$ cat src/rtl/sdram_arb_pkg.sv
// Shared types and constants for the SDRAM request arbiter: FSM encoding,
// requester port indices and default address/data widths.
package sdram_arb_pkg;

  localparam int ARB_AW = 27;
  localparam int ARB_DW = 16;

  localparam logic PORT_FSMC = 1'b0;
  localparam logic PORT_AUX  = 1'b1;

  typedef enum logic [1:0] {
    ST_IDLE    = 2'd0,
    ST_ISSUE   = 2'd1,
    ST_WAIT_RD = 2'd2,
    ST_WAIT_WR = 2'd3
  } arb_state_e;

  // One-hot select for a requester index; bit 0 is the FSMC port.
  function automatic logic [1:0] port_onehot(input logic port);
    return (port == PORT_AUX) ? 2'b10 : 2'b01;
  endfunction

endpackage

$ cat src/rtl/sdram_req_arbiter_if.sv
// Single-word request/response channel between one requester and the arbiter.
// master = requester side, slave = arbiter side.
interface sdram_req_arbiter_if
  import sdram_arb_pkg::*;
#(
  parameter int AW = ARB_AW,
  parameter int DW = ARB_DW
) ();

  logic          valid;
  logic          rwn;
  logic [AW-1:0] addr;
  logic [DW-1:0] wdata;
  logic          ready;
  logic          rvalid;
  logic [DW-1:0] rdata;
  logic          done;

  modport master (
    output valid, rwn, addr, wdata,
    input  ready, rvalid, rdata, done
  );

  modport slave (
    input  valid, rwn, addr, wdata,
    output ready, rvalid, rdata, done
  );

endinterface

$ cat src/rtl/sdram_arb_grant.sv
// Combinational round-robin grant for two requesters; one-hot result, all zero
// when disabled or when nobody is asking.
module sdram_arb_grant
  import sdram_arb_pkg::*;
(
  input  logic [1:0] valid,
  input  logic       last,
  input  logic       en,
  output logic [1:0] grant
);

  // A tie goes to the port that did not win the previous accept.
  always_comb begin
    grant = 2'b00;
    if (en) begin
      case (valid)
        2'b01:   grant = 2'b01;
        2'b10:   grant = 2'b10;
        2'b11:   grant = port_onehot(~last);
        default: grant = 2'b00;
      endcase
    end else begin
      grant = 2'b00;
    end
  end

endmodule

$ cat src/rtl/sdram_req_arbiter.sv
// Two-port round-robin sequencer in front of sdram_controller; one access in flight.
// Optional build macro SDRAM_ARB_WDONE_FALLBACK_EN: end a write when the controller idles without o_write_done.
module sdram_req_arbiter
  import sdram_arb_pkg::*;
#(
  parameter int AW = ARB_AW,
  parameter int DW = ARB_DW
) (
  input  logic               clk,
  input  logic               nrst,
  sdram_req_arbiter_if.slave req0,
  sdram_req_arbiter_if.slave req1,
  input  logic               ctl_init_done,
  input  logic               ctl_busy,
  input  logic               ctl_ack,
  input  logic               ctl_data_valid,
  input  logic               ctl_write_done,
  input  logic [DW-1:0]      ctl_rdata,
  output logic [AW-1:0]      ctl_addr,
  output logic [DW-1:0]      ctl_wdata,
  output logic               ctl_rwn,
  output logic               ctl_adv
);

  arb_state_e    state_r;
  arb_state_e    state_nxt_s;
  logic          last_r;
  logic          owner_r;
  logic          ctl_idle_s;
  logic          grant_en_s;
  logic [1:0]    valid_s;
  logic [1:0]    grant_s;
  logic          accept_s;
  logic          sel_aux_s;
  logic          rd_cpl_s;
  logic          wr_cpl_s;
  logic          wr_fallback_s;
  logic [1:0]    rvalid_r;
  logic [1:0]    done_r;
  logic [DW-1:0] rdata0_r;
  logic [DW-1:0] rdata1_r;

  assign ctl_idle_s = ctl_init_done & ~ctl_busy;
  assign grant_en_s = (state_r == ST_IDLE) & ctl_idle_s;
  assign valid_s    = {req1.valid, req0.valid};

  sdram_arb_grant u_grant (
    .valid (valid_s),
    .last  (last_r),
    .en    (grant_en_s),
    .grant (grant_s)
  );

  assign req0.ready = grant_s[0];
  assign req1.ready = grant_s[1];
  assign accept_s   = |grant_s;
  assign sel_aux_s  = grant_s[1];

`ifdef SDRAM_ARB_WDONE_FALLBACK_EN
  logic wr_guard_r;

  // Guard is clear on the first WAIT_WR cycle so a just-dropped adv cannot end the write early.
  always_ff @(posedge clk) begin
    if (!nrst) begin
      wr_guard_r <= 1'b0;
    end else begin
      wr_guard_r <= (state_r == ST_WAIT_WR);
    end
  end

  assign wr_fallback_s = wr_guard_r & ctl_idle_s & ~ctl_adv;
`else
  assign wr_fallback_s = 1'b0;
`endif

  // FSM state register.
  always_ff @(posedge clk) begin
    if (!nrst) begin
      state_r <= ST_IDLE;
    end else begin
      state_r <= state_nxt_s;
    end
  end

  // Next state and completion strobes; a read may finish in ISSUE if data arrives with the ack.
  always_comb begin
    state_nxt_s = state_r;
    rd_cpl_s    = 1'b0;
    wr_cpl_s    = 1'b0;
    case (state_r)
      ST_IDLE: begin
        if (accept_s) begin
          state_nxt_s = ST_ISSUE;
        end else begin
          state_nxt_s = ST_IDLE;
        end
      end
      ST_ISSUE: begin
        if (ctl_ack && ctl_rwn && ctl_data_valid) begin
          rd_cpl_s    = 1'b1;
          state_nxt_s = ST_IDLE;
        end else if (ctl_ack) begin
          state_nxt_s = ctl_rwn ? ST_WAIT_RD : ST_WAIT_WR;
        end else begin
          state_nxt_s = ST_ISSUE;
        end
      end
      ST_WAIT_RD: begin
        if (ctl_data_valid) begin
          rd_cpl_s    = 1'b1;
          state_nxt_s = ST_IDLE;
        end else begin
          state_nxt_s = ST_WAIT_RD;
        end
      end
      ST_WAIT_WR: begin
        if (ctl_write_done || wr_fallback_s) begin
          wr_cpl_s    = 1'b1;
          state_nxt_s = ST_IDLE;
        end else begin
          state_nxt_s = ST_WAIT_WR;
        end
      end
      default: begin
        state_nxt_s = ST_IDLE;
      end
    endcase
  end

  // Command capture on accept; adv stays up until the controller's ack is sampled.
  always_ff @(posedge clk) begin
    if (!nrst) begin
      ctl_addr  <= '0;
      ctl_wdata <= '0;
      ctl_rwn   <= 1'b0;
      ctl_adv   <= 1'b0;
      owner_r   <= PORT_FSMC;
      last_r    <= PORT_AUX;
    end else if (accept_s) begin
      ctl_addr  <= sel_aux_s ? req1.addr  : req0.addr;
      ctl_wdata <= sel_aux_s ? req1.wdata : req0.wdata;
      ctl_rwn   <= sel_aux_s ? req1.rwn   : req0.rwn;
      ctl_adv   <= 1'b1;
      owner_r   <= sel_aux_s;
      last_r    <= sel_aux_s;
    end else if ((state_r == ST_ISSUE) && ctl_ack) begin
      ctl_adv   <= 1'b0;
    end
  end

  // Completion pulses and read-data hold, routed to the port that owns the access.
  always_ff @(posedge clk) begin
    if (!nrst) begin
      rvalid_r <= 2'b00;
      done_r   <= 2'b00;
      rdata0_r <= '0;
      rdata1_r <= '0;
    end else begin
      rvalid_r <= rd_cpl_s ? port_onehot(owner_r) : 2'b00;
      done_r   <= wr_cpl_s ? port_onehot(owner_r) : 2'b00;
      if (rd_cpl_s && (owner_r == PORT_AUX)) begin
        rdata1_r <= ctl_rdata;
      end
      if (rd_cpl_s && (owner_r == PORT_FSMC)) begin
        rdata0_r <= ctl_rdata;
      end
    end
  end

  assign req0.rvalid = rvalid_r[0];
  assign req0.done   = done_r[0];
  assign req0.rdata  = rdata0_r;
  assign req1.rvalid = rvalid_r[1];
  assign req1.done   = done_r[1];
  assign req1.rdata  = rdata1_r;

endmodule

$ cat src/flat_wrapper.sv
// flat-port wrapper written by rule: the top's interface ports become plain ports
module sdram_req_arbiter_flat import sdram_arb_pkg::*;
#(
  parameter int AW = ARB_AW,
  parameter int DW = ARB_DW
)
  (clk, nrst, ctl_init_done, ctl_busy, ctl_ack, ctl_data_valid, ctl_write_done, ctl_rdata, ctl_addr, ctl_wdata, ctl_rwn, ctl_adv, req0_valid, req0_rwn, req0_addr, req0_wdata, req0_ready, req0_rvalid, req0_rdata, req0_done, req1_valid, req1_rwn, req1_addr, req1_wdata, req1_ready, req1_rvalid, req1_rdata, req1_done);
  sdram_req_arbiter_if #(.AW(AW), .DW(DW)) req0_i ();
  sdram_req_arbiter_if #(.AW(AW), .DW(DW)) req1_i ();
  input  logic clk;
  input  logic nrst;
  input  logic ctl_init_done;
  input  logic ctl_busy;
  input  logic ctl_ack;
  input  logic ctl_data_valid;
  input  logic ctl_write_done;
  input  logic [DW-1:0] ctl_rdata;
  output logic [AW-1:0] ctl_addr;
  output logic [DW-1:0] ctl_wdata;
  output logic ctl_rwn;
  output logic ctl_adv;
  input wire logic [$bits(req0_i.valid)-1:0] req0_valid;
  input wire logic [$bits(req0_i.rwn)-1:0] req0_rwn;
  input wire logic [$bits(req0_i.addr)-1:0] req0_addr;
  input wire logic [$bits(req0_i.wdata)-1:0] req0_wdata;
  output wire logic [$bits(req0_i.ready)-1:0] req0_ready;
  output wire logic [$bits(req0_i.rvalid)-1:0] req0_rvalid;
  output wire logic [$bits(req0_i.rdata)-1:0] req0_rdata;
  output wire logic [$bits(req0_i.done)-1:0] req0_done;
  input wire logic [$bits(req1_i.valid)-1:0] req1_valid;
  input wire logic [$bits(req1_i.rwn)-1:0] req1_rwn;
  input wire logic [$bits(req1_i.addr)-1:0] req1_addr;
  input wire logic [$bits(req1_i.wdata)-1:0] req1_wdata;
  output wire logic [$bits(req1_i.ready)-1:0] req1_ready;
  output wire logic [$bits(req1_i.rvalid)-1:0] req1_rvalid;
  output wire logic [$bits(req1_i.rdata)-1:0] req1_rdata;
  output wire logic [$bits(req1_i.done)-1:0] req1_done;
  assign req0_i.valid = req0_valid;
  assign req0_i.rwn = req0_rwn;
  assign req0_i.addr = req0_addr;
  assign req0_i.wdata = req0_wdata;
  assign req0_ready = req0_i.ready;
  assign req0_rvalid = req0_i.rvalid;
  assign req0_rdata = req0_i.rdata;
  assign req0_done = req0_i.done;
  assign req1_i.valid = req1_valid;
  assign req1_i.rwn = req1_rwn;
  assign req1_i.addr = req1_addr;
  assign req1_i.wdata = req1_wdata;
  assign req1_ready = req1_i.ready;
  assign req1_rvalid = req1_i.rvalid;
  assign req1_rdata = req1_i.rdata;
  assign req1_done = req1_i.done;
  sdram_req_arbiter #(.AW(AW), .DW(DW)) u_core (.clk(clk), .nrst(nrst), .req0(req0_i), .req1(req1_i), .ctl_init_done(ctl_init_done), .ctl_busy(ctl_busy), .ctl_ack(ctl_ack), .ctl_data_valid(ctl_data_valid), .ctl_write_done(ctl_write_done), .ctl_rdata(ctl_rdata), .ctl_addr(ctl_addr), .ctl_wdata(ctl_wdata), .ctl_rwn(ctl_rwn), .ctl_adv(ctl_adv));
endmodule
$ cat config.mk
export PLATFORM = asap7
export DESIGN_NAME = sdram_req_arbiter_flat
export DESIGN_NICKNAME = d
export VERILOG_FILES = /design/src/rtl/sdram_arb_pkg.sv /design/src/rtl/sdram_req_arbiter_if.sv /design/src/rtl/sdram_arb_grant.sv /design/src/rtl/sdram_req_arbiter.sv /design/src/flat_wrapper.sv
export SDC_FILE = /design/constraint.sdc
export NUM_CORES = 1
export LEC_CHECK = 0
export BUFFER_PORTS_ARGS = -buffer_cell BUFx2_ASAP7_75t_R
export CORE_UTILIZATION = 40
export CORNER = TC
export DETAILED_ROUTE_END_ITERATION = 6
export GPL_TIMING_DRIVEN = 0
export PLACE_DENSITY_LB_ADDON = 0.3
export RECOVER_POWER = 100
export SYNTH_ARGS = -nofsm -noshare
export SYNTH_HDL_FRONTEND = slang
export SYNTH_SLANG_ARGS = --single-unit
$ cat constraint.sdc
# times in ps, capacitances in fF
create_clock -name clk -period 620 [get_ports clk]
set_input_delay 0 -clock clk [delete_from_list [all_inputs] [get_ports clk]]
set_output_delay 0 -clock clk [all_outputs]
set_load 5 [all_outputs]
==> metrics.txt, run 1 <==
# TYPE chip_impl_metric gauge
chip_impl_info{name="status",value="finished clean"} 1
chip_impl_metric{name="grt_max_degree",unit=""} 16
chip_impl_info{name="worst_r2r_startpoint",value="u_core.state_r[1]"} 1
chip_impl_metric{name="clock_path_buffers",unit=""} 2
chip_impl_metric{name="postSynthRegisterBits",unit=""} 85
chip_impl_metric{name="layout.core_utilization",unit="%"} 57.6
chip_impl_info{name="netlist_top_cells_count",value="OA211x2_ASAP7_75t_R (121), INVx1_ASAP7_75t_R (88), DFFHQNx1_ASAP7_75t_R (85)"} 1
chip_impl_metric{name="grt_pass1_wl",unit="µm"} 2980
chip_impl_metric{name="timing.fmax",unit="MHz"} 2910
chip_impl_metric{name="timing.critical_path.buf_inv",unit=""} 4
chip_impl_metric{name="post-route-drc-count",unit=""} 0
chip_impl_metric{name="hold_depth",unit=""} 5
chip_impl_metric{name="start_util",unit="%"} 40.6
chip_impl_metric{name="routed_wl",unit="µm"} 1900
chip_impl_metric{name="cts_inserted_buffers",unit=""} 9
chip_impl_metric{name="number_of_hold_violations_in_the_final_report",unit=""} 0
chip_impl_metric{name="design.die.area",unit="µm²"} 228
chip_impl_metric{name="synthDistinctLibCells",unit=""} 23
chip_impl_metric{name="chipHeight",unit="µm"} 15.1
chip_impl_metric{name="regToRegSetupSlack",unit="ps"} 302
chip_impl_metric{name="timing_worst_slew_pin_value",unit="ps"} 92.0
chip_impl_metric{name="worst-endpoint-arrival",unit="ps"} 344
chip_impl_metric{name="synth.yosys.seq_area_share",unit="%"} 36.0
chip_impl_info{name="synth.most_common_cell",value="OA211x2_ASAP7_75t_R"} 1
chip_impl_metric{name="avgRoutedWirePerCell",unit="µm"} 1.85
chip_impl_info{name="hold_end",value="u_core.state_r[0]"} 1
chip_impl_metric{name="portBuffers",unit=""} 194
chip_impl_metric{name="drt.antenna.violating_nets",unit=""} 0
chip_impl_metric{name="synth_area_per_cell",unit="µm²"} 0.118
chip_impl_info{name="holdCritStartpoint",value="ctl_ack"} 1
chip_impl_metric{name="drtIter0Drc",unit=""} 168
chip_impl_info{name="dominantRegCellSynth",value="DFFHQNx1_ASAP7_75t_R"} 1
chip_impl_metric{name="final_period_minus_worst_setup_slack",unit="ps"} 344
chip_impl_metric{name="place_hpwl",unit="µm"} 1450
chip_impl_info{name="timing.hold.worst.class",value="input port to flop"} 1
chip_impl_metric{name="layout_worst_path_cycle_share",unit="%"} 55.4
chip_impl_metric{name="floorplan.rows",unit=""} 48
chip_impl_info{name="synth_largest_area_cell",value="DFFHQNx1_ASAP7_75t_R"} 1
chip_impl_metric{name="cts-htree-levels",unit=""} 3
chip_impl_metric{name="post_synth_instance_area",unit="µm²"} 68.8
chip_impl_info{name="cts_tree",value="done"} 1
chip_impl_metric{name="worstPathRequired",unit="ps"} 620
chip_impl_metric{name="asyncSetResetFlopFracSynth",unit="%"} 0
chip_impl_metric{name="clkLatencyLatePin",unit="ps"} 65
chip_impl_info{name="crit_family",value="buffers and inverters"} 1
chip_impl_metric{name="timing.max_slew.rel_slack",unit="%"} 71.3
chip_impl_metric{name="worstRegToRegCells",unit=""} 5
chip_impl_info{name="grt_setup_unrepaired",value="false"} 1
chip_impl_metric{name="worst_clock_skew_on_the_final_layout",unit="ps"} 3.79
chip_impl_info{name="clock_tree.root_cell",value="BUFx4_ASAP7_75t_R"} 1
chip_impl_info{name="critical_path_class",value="flop to output port"} 1
chip_impl_metric{name="clkSlewWorstSetupHoldPaths",unit="ps"} 26
chip_impl_metric{name="number_of_placed_instances_with_taps_included",unit=""} 875
chip_impl_metric{name="power.ir.vdd_worst",unit="mV"} 1.67
chip_impl_metric{name="quantity_of_gates_resized_following_cts",unit=""} 0
chip_impl_metric{name="io_pins",unit=""} 196
chip_impl_metric{name="via_count",unit=""} 6707
chip_impl_info{name="cells_traversed_along_the_worst_timing_path",value="INVx1 -> OR4x1 -> BUFx2 -> BUFx2 -> NOR2x1 -> BUFx2"} 1
chip_impl_metric{name="cts_num_sinks",unit=""} 85
chip_impl_metric{name="synthesized_instance_count",unit=""} 585
chip_impl_metric{name="final_setup_vio_count",unit=""} 0
chip_impl_metric{name="yosysTopAreaCellShare",unit="%"} 36.0
chip_impl_metric{name="drv.max_cap_violation_count",unit=""} 0
chip_impl_metric{name="number_of_global_route_vias_before_repair",unit=""} 6555
chip_impl_metric{name="finalHoldWorstSlack",unit="ps"} 5.51
chip_impl_metric{name="cellPowerDensity",unit="mW/mm²"} 4150
chip_impl_metric{name="ys.warnings.count",unit=""} 1
chip_impl_metric{name="total_leakage_power",unit="nW"} 92.7
chip_impl_metric{name="global_route.usage.total",unit="%"} 10.0
chip_impl_metric{name="cts_hold_buffers",unit=""} 138
chip_impl_metric{name="finalNonFillerCells",unit=""} 1029
chip_impl_metric{name="area_delta_synth_final",unit="%"} 41.7
chip_impl_metric{name="fin_total_pwr",unit="mW"} 0.404
chip_impl_metric{name="synth_fp_nets",unit=""} 698
chip_impl_metric{name="worst_path_largest_cell_delay",unit="ps"} 77
chip_impl_metric{name="dr.pass1.iters",unit=""} 4
chip_impl_metric{name="via_density_per_instance",unit=""} 6.52
chip_impl_info{name="crit-reg2reg-capture",value="u_core.req1.rdata[9]"} 1
chip_impl_metric{name="global_route_congestion_overflow_total",unit=""} 0
chip_impl_metric{name="setup-tns-final",unit="ps"} 0
chip_impl_metric{name="path_max_fanout",unit=""} 10
chip_impl_info{name="start_kind",value="flop"} 1
chip_impl_info{name="yosys-top-cells-area",value="DFFHQNx1_ASAP7_75t_R (36%), OA211x2_ASAP7_75t_R (21%), AO21x1_ASAP7_75t_R (9.7%)"} 1
chip_impl_info{name="critical_path.endpoint_type",value="output port"} 1
chip_impl_metric{name="num-nets-final",unit=""} 1041
chip_impl_info{name="critical-path-slowest-cell",value="DFFHQNx1_ASAP7_75t_R"} 1
chip_impl_metric{name="cts_setup_buffers",unit=""} 0
chip_impl_metric{name="standard_cell_core_area",unit="µm²"} 169
chip_impl_metric{name="antenna-diode-count",unit=""} 0
chip_impl_metric{name="die-width",unit="µm"} 15.1
chip_impl_metric{name="final_layout_size_suffix_gt1_share",unit="%"} 62.3
chip_impl_metric{name="finalMaxSlewViolations",unit=""} 0
chip_impl_metric{name="place_congestion",unit=""} 0.586
chip_impl_info{name="cp_common_cell",value="BUFx2_ASAP7_75t_R"} 1
[worst reg2reg max path, stage delays in order (launching register included)]
cell                  delay [ps]
DFFHQNx1_ASAP7_75t_R          74
INVx1_ASAP7_75t_R             34
OR4x1_ASAP7_75t_R             65
AOI211x1_ASAP7_75t_R          54
BUFx2_ASAP7_75t_R             47
OA211x2_ASAP7_75t_R           34
[placed cells by master (no fill, tap or decap), drive strengths merged]
| master | count |
|---|---|
| AND3 | 3 |
| DFFHQN | 85 |
| INV | 95 |
| OAI21 | 2 |
| NOR2 | 5 |
| OR5 | 1 |
| OR3 | 33 |
| AOI21 | 1 |
| AND5 | 1 |
| AOI211 | 2 |
| AND4 | 3 |
| AO21 | 76 |
| OR4 | 2 |
| NAND2 | 48 |
| BUF | 403 |
| OA211 | 121 |
| AND2 | 4 |
| OA21 | 48 |
[per-stage QoR]
| stage | cell area [µm²] | setup slack [ps] |
|---|---|---|
| 2_1_floorplan | 68.8 | 358 |
| 3_3_place_gp | 85.7 | 334 |
| 3_5_place_dp | 85.7 | 331 |
| 4_1_cts | 97.8 | 298 |
| 5_1_grt | 97.5 | 263 |
| 6_report | 97.5 | 276 |
[worst max-delay path by stage]
| stage | startpoint | end | slack (ps) | depth (start not counted) |
|---|---|---|---|---|
| final | u_core.state_r[0] | req1_ready | 276 | 6 |
| after global routing | u_core.state_r[0] | req1_ready | 263 | 6 |
| after global placement | u_core.state_r[1] | u_core.req1.rdata[11] | 334 | 5 |
| after detailed placement | u_core.state_r[1] | u_core.req1.rdata[13] | 331 | 5 |
| after floorplan | u_core.state_r[0] | u_core.owner_r | 358 | 6 |
| after CTS | u_core.state_r[0] | req1_ready | 298 | 6 |
[final cells by class]
cell class                 count  area, µm²
timing repair buffer         332       24.2
inverter                      90       3.94
clock buffer                  11       1.56
fill                         860       71.9
sequential                    85       24.8
buffer                        60       4.49
clock inverter                 5      0.467
multi-input combinational    350       35.2
tap                           96       2.80
[per-layer routing]
metal	up-vias	wire, µm	GRT usage, %
M1	2719	-	-
M7	-	0	0
M2	3417	646	20.2
M5	0	109	4.15
M3	451	926	20.5
M6	0	0	0
M4	120	217	3.74
[kinds of logic after synthesis]
family / synth area share (%)
AO/OA/AOI/OAI: 38.3
buffers and inverters: 12.7
AND/OR/NAND/NOR: 12.9
flip-flops: 36.0
[sequential cells by signal (all words and copies together) (netlist names)]
name,flops
u_core.ctl_addr,27
u_core.ctl_wdata,16
u_core.req0.rdata,16
u_core.req1.rdata,16
u_core.done_r,2
u_core.rvalid_r,2
u_core.state_r,2
u_core.ctl_adv,1
u_core.ctl_rwn,1
u_core.last_r,1
u_core.owner_r,1
[report_power, final]
group          leakage, nW  total, mW  internal, mW  switching, mW
Combinational         71.2      0.111        0.0579         0.0535
Clock                 2.66      0.115        0.0534         0.0618
Sequential            18.8      0.177         0.172        0.00532
Total                 92.7      0.404         0.283          0.121
No activity file was read; power rests on OpenSTA's default activity.
==> inputs of run 2 (changes only) <==
==> constraint.sdc (replaced) <==
# times in ps, capacitances in fF
create_clock -name clk -period 310 [get_ports clk]
set_input_delay 0 -clock clk [delete_from_list [all_inputs] [get_ports clk]]
set_output_delay 0 -clock clk [all_outputs]
set_load 5 [all_outputs]
==> run 2 against run 1 <==
Net effect: critical path depth decreased by 1; critical endpoint is now u_core.req0.rdata[11]; first-iteration DRC count fell by 10%; via count down 0.24%; count of clock-buffer cells in the layout stayed put; sequential share of layout area down 0.076 points; register-to-register slack worse by 290 ps; combinational power is 100% higher; worst setup slack lost 260 ps; utilization is 0.24 points higher.
==> metrics.txt, run 2 (same netlist as run 1, synthesis figures left out) <==
# TYPE chip_impl_metric gauge
chip_impl_info{name="status",value="finished clean"} 1
chip_impl_metric{name="via_density_per_instance",unit=""} 6.49
chip_impl_metric{name="cts_inserted_buffers",unit=""} 9
chip_impl_metric{name="timing.fmax",unit="MHz"} 3370
chip_impl_metric{name="power.share.combinational",unit="%"} 27.7
chip_impl_metric{name="power.ir.vdd_worst",unit="mV"} 3.34
chip_impl_metric{name="grt_max_degree",unit=""} 16
chip_impl_info{name="mostFrequentLayoutCells",value="BUFx2_ASAP7_75t_R (381), OA211x2_ASAP7_75t_R (121), INVx1_ASAP7_75t_R (88)"} 1
chip_impl_metric{name="cell_internal_pwr",unit="mW"} 0.568
chip_impl_metric{name="seqCellArea",unit="µm²"} 24.8
chip_impl_info{name="mostFrequentLayoutCell",value="BUFx2_ASAP7_75t_R"} 1
chip_impl_metric{name="final_layout_size_suffix_gt1_share",unit="%"} 62.8
chip_impl_info{name="register_bank_with_the_most_flops",value="u_core.ctl_addr"} 1
chip_impl_metric{name="clock_path_buffers",unit=""} 2
chip_impl_metric{name="clock_power_share",unit="%"} 28.5
chip_impl_metric{name="fillCellCount",unit=""} 854
chip_impl_metric{name="post-route-drc-count",unit=""} 0
chip_impl_metric{name="number_of_placed_instances_with_taps_included",unit=""} 875
chip_impl_metric{name="antenna-diode-count",unit=""} 0
chip_impl_metric{name="total_leakage_power",unit="nW"} 93.9
chip_impl_metric{name="start_util",unit="%"} 40.6
chip_impl_metric{name="routed-wl-m4",unit="µm"} 212
chip_impl_info{name="top_layer_used",value="M5"} 1
chip_impl_metric{name="cellPowerDensity",unit="mW/mm²"} 8270
chip_impl_metric{name="timing.max_slew.rel_slack",unit="%"} 68.9
chip_impl_info{name="start_kind",value="flop"} 1
chip_impl_metric{name="worst-endpoint-arrival",unit="ps"} 351
chip_impl_info{name="grt_setup_unrepaired",value="false"} 1
chip_impl_metric{name="floorplan.rows",unit=""} 48
chip_impl_metric{name="drtIter0Drc",unit=""} 151
chip_impl_metric{name="m3_wirelength",unit="µm"} 931
chip_impl_metric{name="design.die.area",unit="µm²"} 228
chip_impl_metric{name="drv.max_cap_violation_count",unit=""} 0
chip_impl_metric{name="avgRoutedWirePerCell",unit="µm"} 1.85
chip_impl_metric{name="io_pins",unit=""} 196
chip_impl_metric{name="power.share.sequential",unit="%"} 43.8
chip_impl_metric{name="chipHeight",unit="µm"} 15.1
chip_impl_metric{name="finalMaxSlewViolations",unit=""} 0
chip_impl_metric{name="place_hpwl",unit="µm"} 1450
chip_impl_metric{name="setup-tns-final",unit="ps"} 0
chip_impl_metric{name="multi_input_gate_area",unit="µm²"} 35.2
chip_impl_info{name="critical_path_class",value="flop to flop"} 1
chip_impl_metric{name="routedLengthm2",unit="µm"} 653
chip_impl_metric{name="path_max_fanout",unit=""} 10
chip_impl_metric{name="largest_register_ff_count",unit=""} 27
chip_impl_metric{name="switchingPower",unit="mW"} 0.242
chip_impl_metric{name="num-nets-final",unit=""} 1043
chip_impl_metric{name="global_route_congestion_overflow_total",unit=""} 0
chip_impl_metric{name="grt_pass1_wl",unit="µm"} 2990
chip_impl_metric{name="via_count",unit=""} 6691
chip_impl_metric{name="routed_wl",unit="µm"} 1910
chip_impl_metric{name="cts-htree-levels",unit=""} 3
chip_impl_metric{name="die-width",unit="µm"} 15.1
chip_impl_metric{name="place_congestion",unit=""} 0.586
chip_impl_metric{name="number_of_hold_violations_in_the_final_report",unit=""} 0
chip_impl_metric{name="standard_cell_core_area",unit="µm²"} 169
chip_impl_metric{name="timing_worst_slew_pin_value",unit="ps"} 99.5
chip_impl_info{name="critical_path.endpoint_type",value="flop"} 1
chip_impl_metric{name="number_of_global_route_vias_before_repair",unit=""} 6595
chip_impl_metric{name="worst_clock_skew_on_the_final_layout",unit="ps"} 4.02
chip_impl_metric{name="area_delta_synth_final",unit="%"} 42.3
chip_impl_metric{name="clkLatencyLatePin",unit="ps"} 65
chip_impl_metric{name="drt.antenna.violating_nets",unit=""} 0
chip_impl_metric{name="clkSlewWorstSetupHoldPaths",unit="ps"} 27
chip_impl_metric{name="finalNonFillerCells",unit=""} 1031
chip_impl_metric{name="worstPathRequired",unit="ps"} 364
chip_impl_info{name="timing.hold.worst.class",value="input port to flop"} 1
chip_impl_metric{name="layout_worst_path_cycle_share",unit="%"} 95.8
chip_impl_metric{name="final_period_minus_worst_setup_slack",unit="ps"} 297
chip_impl_metric{name="portBuffers",unit=""} 194
chip_impl_metric{name="final_setup_vio_count",unit=""} 0
chip_impl_metric{name="cts_num_sinks",unit=""} 85
chip_impl_info{name="cts_tree",value="done"} 1
chip_impl_metric{name="dr.pass1.iters",unit=""} 4
chip_impl_info{name="clock_tree.root_cell",value="BUFx4_ASAP7_75t_R"} 1
chip_impl_metric{name="switching_share",unit="%"} 29.9
chip_impl_metric{name="global_route.usage.total",unit="%"} 10.0
==> run 2: final timing paths <==
check / start / end / slack, ps / depth (start not counted)
worst max-delay path: u_core.state_r[0] / u_core.req0.rdata[11] / 13 / 5
worst min-delay path: nrst / u_core.ctl_addr[20] / 4 / 3
worst max register to register: u_core.state_r[0] / u_core.req0.rdata[11] / 13 / 5
worst min register to register: u_core.ctl_adv / u_core.ctl_adv / 72 / 2
==> run 2: worst max-delay path: stages, from the launching register on <==
cell                  delay [ps]
DFFHQNx2_ASAP7_75t_R          67
BUFx2_ASAP7_75t_R             32
OR4x1_ASAP7_75t_R             61
AOI211x1_ASAP7_75t_R          48
BUFx2_ASAP7_75t_R             46
OA211x2_ASAP7_75t_R           32
==> run 2: final cells by class <==
class                   instances  share of cell area, %
multi-input cells             350                   36.0
flip-flops and latches         85                   25.4
repair buffers                334                   24.9
plain buffers                  60                   4.74
inverters                      90                   4.07
well taps                      96                   2.86
clock buffers                  11                   1.59
clock inverters                 5                  0.477
==> run 2: repair_timing <==
item	in CTS	in global routing
setup buffers	1	2
resized for setup	2	1
gates cloned	0	0
hold buffers	137	0
hold endpoints to repair	76	0
endpoints found under the setup margin	1	1
==> run 2: layer usage <==
layer	GRT usage (%)	vias to the layer above
M4	3.72	120
M3	20.8	458
M1	-	2723
M7	0	-
M2	20.2	3390
M5	4.15	0
M6	0	0
==> run 2: stage by stage <==
step / util (%) / worst slack [ps] / power [mW] / instance area [µm²] / hold WS [ps]
finish: 57.8 / 13.1 / 0.810 / 97.9 / 4.27
global route: 57.8 / 2.18 / 0.830 / 97.9 / 0.868
CTS: 57.8 / 3.90 / 0.811 / 97.8 / 0.412
detailed placement: 50.6 / 21.5 / 0.562 / 85.7 / 26.1
global placement: 50.6 / 23.8 / 0.560 / 85.7 / 26.0
floorplan: - / 48.2 / 0.505 / 68.8 / 2.77
==> run 2: power by group through the flow <==
stage / clock, mW / combinational (mW) / sequential (mW)
after floorplan: 0 / 0.138 / 0.367
after global placement: 0 / 0.192 / 0.369
after detailed placement: 0 / 0.193 / 0.369
after CTS: 0.232 / 0.224 / 0.355
after global routing: 0.241 / 0.234 / 0.355
final: 0.231 / 0.224 / 0.354
==> inputs of run 3 (changes only) <==
--- a/config.mk
+++ b/config.mk
@@ -6,6 +6,7 @@
 export NUM_CORES = 1
 export LEC_CHECK = 0
 export BUFFER_PORTS_ARGS = -buffer_cell BUFx2_ASAP7_75t_R
+export CORE_MARGIN = 1
 export CORE_UTILIZATION = 40
 export CORNER = TC
 export DETAILED_ROUTE_END_ITERATION = 6
==> constraint.sdc (replaced) <==
# times in ps, capacitances in fF
create_clock -name clk -period 310 [get_ports clk]
set_input_delay 0 -clock clk [delete_from_list [all_inputs] [get_ports clk]]
set_output_delay 0 -clock clk [all_outputs]
set_load 1 [all_outputs]
==> run 3 against run 2 <==
Net effect: worst hold slack improved by 0.072 ps; clock skew decreased by 0.17 ps; non-clock buffer count decreased by 1; utilization about the same; routed wire length increased by 0.21%; first-iteration DRC count increased by 2.0%; die area unchanged; via count increased by 0.51%; fmax about the same; register-to-register slack about the same; largest power group unchanged; highest routed layer is now M7.
==> metrics.txt, run 3 (same netlist as run 1, synthesis figures left out) <==
# TYPE chip_impl_metric gauge
chip_impl_info{name="status",value="finished clean"} 1
chip_impl_metric{name="number_of_global_route_vias_before_repair",unit=""} 6585
chip_impl_metric{name="place_congestion",unit=""} 0.586
chip_impl_metric{name="chipHeight",unit="µm"} 15.1
chip_impl_info{name="critical-path-slowest-cell",value="DFFHQNx2_ASAP7_75t_R"} 1
chip_impl_metric{name="global_route_congestion_overflow_total",unit=""} 0
chip_impl_metric{name="clkLatencyLatePin",unit="ps"} 65
chip_impl_info{name="grt_setup_unrepaired",value="false"} 1
chip_impl_metric{name="path_max_fanout",unit=""} 10
chip_impl_metric{name="seqCellArea",unit="µm²"} 24.8
chip_impl_metric{name="fillCellCount",unit=""} 850
chip_impl_metric{name="final_setup_vio_count",unit=""} 0
chip_impl_metric{name="place_area",unit="µm²"} 85.7
chip_impl_metric{name="worstPathRequired",unit="ps"} 364
chip_impl_metric{name="start_util",unit="%"} 40.6
chip_impl_metric{name="layout_worst_path_cycle_share",unit="%"} 95.7
chip_impl_metric{name="regToRegSetupSlack",unit="ps"} 13
chip_impl_metric{name="design.die.area",unit="µm²"} 228
chip_impl_metric{name="m3_wirelength",unit="µm"} 930
chip_impl_info{name="critical_path.endpoint_type",value="flop"} 1
chip_impl_metric{name="clock_path_buffers",unit=""} 2
chip_impl_metric{name="post-route-drc-count",unit=""} 0
chip_impl_metric{name="cts-htree-levels",unit=""} 3
chip_impl_metric{name="cts_inserted_buffers",unit=""} 9
chip_impl_metric{name="setup-tns-final",unit="ps"} 0
chip_impl_info{name="start_kind",value="flop"} 1
chip_impl_metric{name="num-nets-final",unit=""} 1042
chip_impl_metric{name="finished_layout_cell_area",unit="µm²"} 97.8
chip_impl_metric{name="worstRegToRegCells",unit=""} 5
chip_impl_metric{name="portBuffers",unit=""} 194
chip_impl_metric{name="timing.fmax",unit="MHz"} 3370
chip_impl_info{name="holdCritStartpoint",value="ctl_ack"} 1
chip_impl_metric{name="io_pins",unit=""} 196
chip_impl_metric{name="standard_cell_core_area",unit="µm²"} 169
chip_impl_metric{name="worst_path_largest_cell_delay",unit="ps"} 73
chip_impl_info{name="top_layer_used",value="M7"} 1
chip_impl_metric{name="total_leakage_power",unit="nW"} 93.7
chip_impl_metric{name="drtIter0Drc",unit=""} 154
chip_impl_metric{name="hold_depth",unit=""} 5
chip_impl_metric{name="via_density_per_instance",unit=""} 6.53
chip_impl_metric{name="power.ir.vdd_worst",unit="mV"} 3.34
chip_impl_info{name="register_bank_with_the_most_flops",value="u_core.ctl_addr"} 1
chip_impl_metric{name="avgRoutedWirePerCell",unit="µm"} 1.85
chip_impl_metric{name="global_route.usage.total",unit="%"} 10.0
chip_impl_metric{name="dr.pass1.iters",unit=""} 4
chip_impl_metric{name="clkSlewWorstSetupHoldPaths",unit="ps"} 26
chip_impl_metric{name="die-width",unit="µm"} 15.1
chip_impl_metric{name="via_count",unit=""} 6725
chip_impl_info{name="crit-reg2reg-capture",value="u_core.req1.rdata[9]"} 1
chip_impl_info{name="critical_path_class",value="flop to flop"} 1
chip_impl_info{name="timing.hold.worst.class",value="input port to flop"} 1
chip_impl_metric{name="routed_wl",unit="µm"} 1910
chip_impl_metric{name="antenna-diode-count",unit=""} 0
chip_impl_metric{name="floorplan.rows",unit=""} 48
chip_impl_metric{name="grt_pass1_wl",unit="µm"} 2990
chip_impl_info{name="mostFrequentLayoutCells",value="BUFx2_ASAP7_75t_R (384), OA211x2_ASAP7_75t_R (121), INVx1_ASAP7_75t_R (88)"} 1
chip_impl_metric{name="multi_input_gate_area",unit="µm²"} 35.2
chip_impl_metric{name="final_layout_size_suffix_gt1_share",unit="%"} 62.7
chip_impl_metric{name="drt.antenna.violating_nets",unit=""} 0
chip_impl_metric{name="drv.max_cap_violation_count",unit=""} 0
chip_impl_metric{name="area_delta_synth_final",unit="%"} 42.2
chip_impl_info{name="hold_end",value="u_core.ctl_adv"} 1
chip_impl_info{name="cts_tree",value="done"} 1
chip_impl_metric{name="grt_max_degree",unit=""} 16
chip_impl_metric{name="worst-endpoint-arrival",unit="ps"} 351
chip_impl_info{name="mostFrequentLayoutCell",value="BUFx2_ASAP7_75t_R"} 1
chip_impl_metric{name="place_hpwl",unit="µm"} 1450
chip_impl_metric{name="routed-wl-m4",unit="µm"} 212
chip_impl_metric{name="timing.max_slew.rel_slack",unit="%"} 68.9
chip_impl_metric{name="final_period_minus_worst_setup_slack",unit="ps"} 297
chip_impl_metric{name="finalMaxSlewViolations",unit=""} 0
chip_impl_metric{name="largest_register_ff_count",unit=""} 27
chip_impl_metric{name="routedLengthm2",unit="µm"} 655
chip_impl_metric{name="number_of_hold_violations_in_the_final_report",unit=""} 0
chip_impl_metric{name="cellPowerDensity",unit="mW/mm²"} 8040
chip_impl_metric{name="cts_num_sinks",unit=""} 85
chip_impl_info{name="clock_tree.root_cell",value="BUFx4_ASAP7_75t_R"} 1
chip_impl_info{name="cells_traversed_along_the_worst_timing_path",value="BUFx2 -> OR4x1 -> AOI211x1 -> BUFx6f -> OA211x2"} 1
chip_impl_metric{name="worst_clock_skew_on_the_final_layout",unit="ps"} 3.85
chip_impl_metric{name="timing_worst_slew_pin_value",unit="ps"} 99.5
chip_impl_info{name="worst_r2r_startpoint",value="u_core.state_r[0]"} 1
==> run 3: worst max-delay path by stage <==
stage,startpoint,endpoint,slack [ps]
after CTS,u_core.state_r[1],req1_ready,5
after global placement,u_core.state_r[1],u_core.req1.rdata[11],24
after floorplan,u_core.state_r[1],u_core.req0.rdata[10],50
final,u_core.state_r[0],u_core.req1.rdata[9],13
after detailed placement,u_core.state_r[1],u_core.req1.rdata[13],21
after global routing,u_core.state_r[1],req1_ready,4
==> run 3: worst max-delay path, delay by kind of cell, from the launching register on <==
kind                   cells  cell delay [ps]
and+or+nand+nor            1               59
buffers and inverters      2               66
DFF                        1               73
AOI/OAI and AO/OA          2               84
==> run 3: timing repair <==
item,in CTS,in global routing
setup endpoints to repair,1,1
setup buffers,0,2
hold buffers,137,0
resized for setup,1,1
hold endpoints to repair,76,0
==> run 3: power breakdown <==
part	total, mW	internal (mW)	leakage [nW]	switching [mW]
logic	0.201	0.116	72.1	0.0850
registers	0.355	0.344	19.0	0.0106
clock network	0.231	0.107	2.66	0.124
==> run 3: stage by stage <==
stage / util, % / cells / worst slack, ps / hold WS [ps] / power [mW]
after global routing: 57.8 / 1030 / 4.22 / 0.868 / 0.807
after CTS: 57.7 / 1028 / 5.07 / 0.412 / 0.787
after global placement: 50.6 / 875 / 23.8 / 26.0 / 0.537
after detailed placement: 50.6 / 875 / 21.5 / 26.1 / 0.538
final: 57.8 / 1030 / 13.3 / 4.34 / 0.787
after floorplan: - / 585 / 50.2 / 2.77 / 0.483
==> run 3: routing by layer <==
layer / vias to the layer above / track usage [%]
M1: 2721 / -
M2: 3429 / 20.2
M3: 449 / 20.8
M4: 122 / 3.72
M5: 2 / 4.15
M6: 2 / 0
M7: - / 0
==> run 3: final cells by class <==
cell class | instances | share of cell area [%]
clock inverters | 5 | 0.477
multi-input cells | 350 | 36.0
clock buffers | 11 | 1.59
repair buffers | 333 | 24.8
plain buffers | 60 | 4.77
inverters | 90 | 4.07
well taps | 96 | 2.86
flip-flops and latches | 85 | 25.4
